`src/rtl/baud_rate_counter.sv`:
```
// -----------------------------------------------------------------------------
// baud_rate_counter
//
// Fractional clock divider producing the oversampled baud clock for the UART
// receiver. A phase accumulator advances by STEP = 2 * BAUD_RATE *
// SAMPLING_RATE every enabled clk edge. Each time it passes CLK_FREQ, `out`
// toggles. The result is an `out` clock whose long-term average frequency is
// exactly BAUD_RATE * SAMPLING_RATE Hz. Each half-period is floor or ceil of
// CLK_FREQ/STEP clk cycles.
//
// Ports:
//   clk   in   system clock; all state changes on its rising edge
//   rst_n in   asynchronous active-low reset (clears acc, out, tick)
//   en    in   count enable; low holds the block in its post-reset state
//   out   out  divided clock at BAUD_RATE*SAMPLING_RATE Hz, straight from a flop
//   tick  out  one-clk pulse coincident with each 0->1 transition of out
// -----------------------------------------------------------------------------
module baud_rate_counter #(
    parameter int CLK_FREQ      = 50_000_000,
    parameter int BAUD_RATE     = 115200,
    parameter int SAMPLING_RATE = 4
) (
    input  logic clk,
    input  logic rst_n,
    input  logic en,
    output logic out,
    output logic tick
);

    localparam int TARGET = BAUD_RATE * SAMPLING_RATE;
    localparam int STEP   = 2 * TARGET;
    localparam int ACC_W  = $clog2(CLK_FREQ + STEP) + 1;

    localparam logic [ACC_W-1:0] STEP_W = ACC_W'(STEP);
    localparam logic [ACC_W-1:0] CLK_W  = ACC_W'(CLK_FREQ);

    // Parameter sanity: a zero rate makes no sense, and a STEP above CLK_FREQ
    // would require more than one toggle per clk edge.
    if (SAMPLING_RATE < 1) begin : g_bad_sampling_rate
        $error("baud_rate_counter: SAMPLING_RATE must be >= 1");
    end
    if (BAUD_RATE < 1) begin : g_bad_baud_rate
        $error("baud_rate_counter: BAUD_RATE must be >= 1");
    end
    if (STEP > CLK_FREQ) begin : g_bad_step
        $error("baud_rate_counter: 2*BAUD_RATE*SAMPLING_RATE must not exceed CLK_FREQ");
    end

    // Phase accumulator; it always stays below CLK_FREQ.
    logic [ACC_W-1:0] acc;
    logic [ACC_W-1:0] sum;
    logic             wrap;

    // ACC_W has one spare bit over CLK_FREQ + STEP, so the sum never overflows.
    always_comb begin
        sum  = acc + STEP_W;
        wrap = (sum >= CLK_W);
    end

    always_ff @(posedge clk or negedge rst_n) begin
        if (!rst_n) begin
            acc  <= '0;
            out  <= 1'b0;
            tick <= 1'b0;
        end else if (!en) begin
            // Dropping en returns to the exact post-reset phase. This lets the
            // receiver re-align sampling to a start-bit edge.
            acc  <= '0;
            out  <= 1'b0;
            tick <= 1'b0;
        end else if (wrap) begin
            acc  <= sum - CLK_W;
            out  <= ~out;
            // tick fires only when out is about to rise.
            tick <= ~out;
        end else begin
            acc  <= sum;
            tick <= 1'b0;
        end
    end

endmodule

```
`config.mk`:
```
export PLATFORM = asap7
export DESIGN_NAME = baud_rate_counter
export DESIGN_NICKNAME = d
export VERILOG_FILES = /design/src/rtl/baud_rate_counter.sv
export SDC_FILE = /design/constraint.sdc
export NUM_CORES = 1
export LEC_CHECK = 0
export BUFFER_PORTS_ARGS = -buffer_cell BUFx2_ASAP7_75t_R
export CAP_MARGIN = 20
export CELL_PAD_IN_SITES_DETAIL_PLACEMENT = 0
export CELL_PAD_IN_SITES_GLOBAL_PLACEMENT = 2
export CORE_ASPECT_RATIO = 1.5
export CORE_UTILIZATION = 35
export CORNER = BC
export CTS_BUF_LIST = BUFx4_ASAP7_75t_R
export DETAILED_ROUTE_END_ITERATION = 16
export GPL_TIMING_DRIVEN = 0
export PLACE_DENSITY_LB_ADDON = 0.1
export SLEW_MARGIN = 20
export SYNTH_ARGS = -nofsm -noshare
export SYNTH_HDL_FRONTEND = slang
export SYNTH_SLANG_ARGS = --single-unit
```
`constraint.sdc`:
```
# times in ps, capacitances in fF
create_clock -name clk -period 390 [get_ports clk]
set_clock_uncertainty 10 [all_clocks]
set_input_delay 39 -clock clk [delete_from_list [all_inputs] [get_ports clk]]
set_output_delay 39 -clock clk [all_outputs]
set_load 1 [all_outputs]
```
==> reports/qor.yml <==
grt_overflow: 0
hp-class: "in -> async"
netlist_area_um2: 24.5
hold_viol: 0
place_area_um2: 27.8
critPathRequiredTime_ps: 408
fin_crit_sh_pct: 78.2
dp_cells: 279
worstPathArrival_ps: 323
post-cts-setup-buffers: 0
slew_headroom_pct: 75.8
synth_area_leaders: "DFFASRHQNx1 34%, AND3x1 5.7%, XNOR2x2 5.2%, AO21x1 4.3%, AOI21x1 3.8%"
io_buffers: 4
synthDistinctLibCells: 31
grt_start_max_net_pins: 23
finalWirelength_um: 449
top_usage_layer: "M3"
gp_congestion: 0.535
numCtsBuffers: 3
layout-drive-gt1-share_pct: 30.5
slew_violations: 0
grt_pass1_vias: 1681
use_m2_pct: 11.4
synth_cells: 180
status: "finished, final reports clean"
p_per_area_nw_per_um2: 6240
nets: 214
grt_use_m4_pct: 0.730
synth-async-reset-ratio_pct: 100
r2r_cells: 9
path_class: "reg -> reg"
vias: 1709
end_kind: "flop"
num_antenna_cells: 0
ys_ff_latch: 22
cp-start-kind: "flop"
firstDrtPassIters: 2
cts_sinks: 22
tightest_slew_ps: 77.5
rows: 37
htree_num_levels: 1
m3_length_um: 256
grt_pass1_wl_um: 757
gr-usage-all-layers_pct: 5.42
max_freq_mhz: 3280
critPathMaxFanout: 9
ant_nets: 0
ys_seq_area_share_pct: 34.1
avgRoutedWirePerCell_um: 1.58
vias_per_cell: 6.02
avgSynthCellArea_um2: 0.136
synth_warnings: 1
power.leakage_nw: 14.8
peakVddDrop_mv: 1.45
synth_ff_type: "DFFASRHQNx1"
die_area_um2: 108
fp.dieH_um: 12.2
insertion_delay_ps: 41
setup_tns_ps: 0
synth_area_leader_cell: "DFFASRHQNx1"
syn_to_final_growth_pct: 15.6
tritoncts: "done"
final.min_clock_period_ps: 305
maxCapViolations: 0
yosys.area.top_type_share_pct: 34.1
drt-m2-wl_um: 158
setup_viol: 0
drtIter0Drc: 31
synth_commonest_cells: "22 x DFFASRHQNx1, 16 x AND3x1, 16 x INVx1, 12 x AO21x1, 10 x AND2x2"
cts_max_path_buffers: 2
wl_m4_um: 27
core-area_um2: 67.4
path_clk_slew_ps: 21
drc: 0
synthMostInstantiatedCell: "DFFASRHQNx1"
final_area_um2: 28.3
rsz0062_at_grt: "no"
final_cells: 284
dp_hpwl_um: 332
die_x_um: 8.82
grt_util_m3_pct: 12.5
root_buffer: "BUFx4"
io_pins: 5
start_util_pct: 36.3
[worst paths after layout]
| check | slack, ps | endpoint | from |
|---|---|---|---|
| max reg2reg | 85 | acc[20] | acc[13] |
| max | 85 | acc[20] | acc[13] |
| min reg2reg | 39 | tick | out |
| min in group clk | 19 | acc[12] | en |
| max in group asynchronous | 345 | acc[26] | rst_n |
| min | 7 | acc[13] | rst_n |
[repair_timing]
action	in CTS	in global routing
hold endpoints to repair	13	0
gates resized for setup	0	0
hold buffers	1	0
setup endpoints to repair	0	0
[flip-flops by register name, summed over array words and instances, names as in the netlist]
register / flops
out: 1
acc: 20
tick: 1
[where the power goes]
part           switching, mW  internal (mW)  total (mW)
registers            0.00355         0.0593      0.0628
clock network         0.0297         0.0200      0.0498
logic                 0.0352         0.0287      0.0639
[cells by family after synthesis]
logic type	share of synthesized area, %
simple gates	29.0
compound gates	21.5
buf+inv	7.33
flops	34.1
xor+xnor	7.87
other cells	0.179
[cells in the final DEF (no fill, tap or decap), drive strengths merged, types with 8 or more instances in the layout]
cell type,count
AND2,11
AND3,16
AND4,8
AO21,12
AOI21,8
BUF,19
DFFASRHQN,22
INV,17
NAND2,10
OA21,8
OR3,8
TIEHI,22
XNOR2,8
[layout make-up]
cell class	instances	area, um2
plain buffers	11	1.09
clock buffers	3	0.306
clock inverters	1	0.0729
fillers	350	39.2
inverters	16	0.700
multi-input cells	130	14.3
flip-flops and latches	22	8.34
well taps	74	2.16
tie cells	22	0.962
repair buffers	5	0.365
[critical path, cell delays in order (launching register included)]
cell	delay, ps
DFFASRHQNx1	45
BUFx6f	18
OR5x1	35
BUFx6f	18
AO31x2	22
OR4x1	38
OA211x2	35
AND4x1	24
XOR2x2	27
AND2x2	14
[per-stage QoR]
| step | total power, mW | hold slack [ps] | setup slack, ps | utilization (%) |
|---|---|---|---|---|
| 2_1_floorplan | 0.121 | 12.1 | 104 | - |
| 3_3_place_gp | 0.128 | 39.7 | 88.4 | 41.3 |
| 3_5_place_dp | 0.128 | 39.3 | 87.6 | 41.3 |
| 4_1_cts | 0.178 | 9.18 | 85.0 | 41.9 |
| 5_1_grt | 0.184 | 8.39 | 76.9 | 41.9 |
| 6_report | 0.176 | 7.33 | 85.1 | 41.9 |
[per-layer routing]
| metal | up-vias | part of all wire (%) |
|---|---|---|
| M7 | - | 0 |
| M6 | 0 | 0 |
| M5 | 0 | 1.3 |
| M4 | 7 | 6.0 |
| M3 | 77 | 57 |
| M2 | 955 | 35 |
| M1 | 670 | - |
Note: power is estimated with default switching activity, not from simulation.
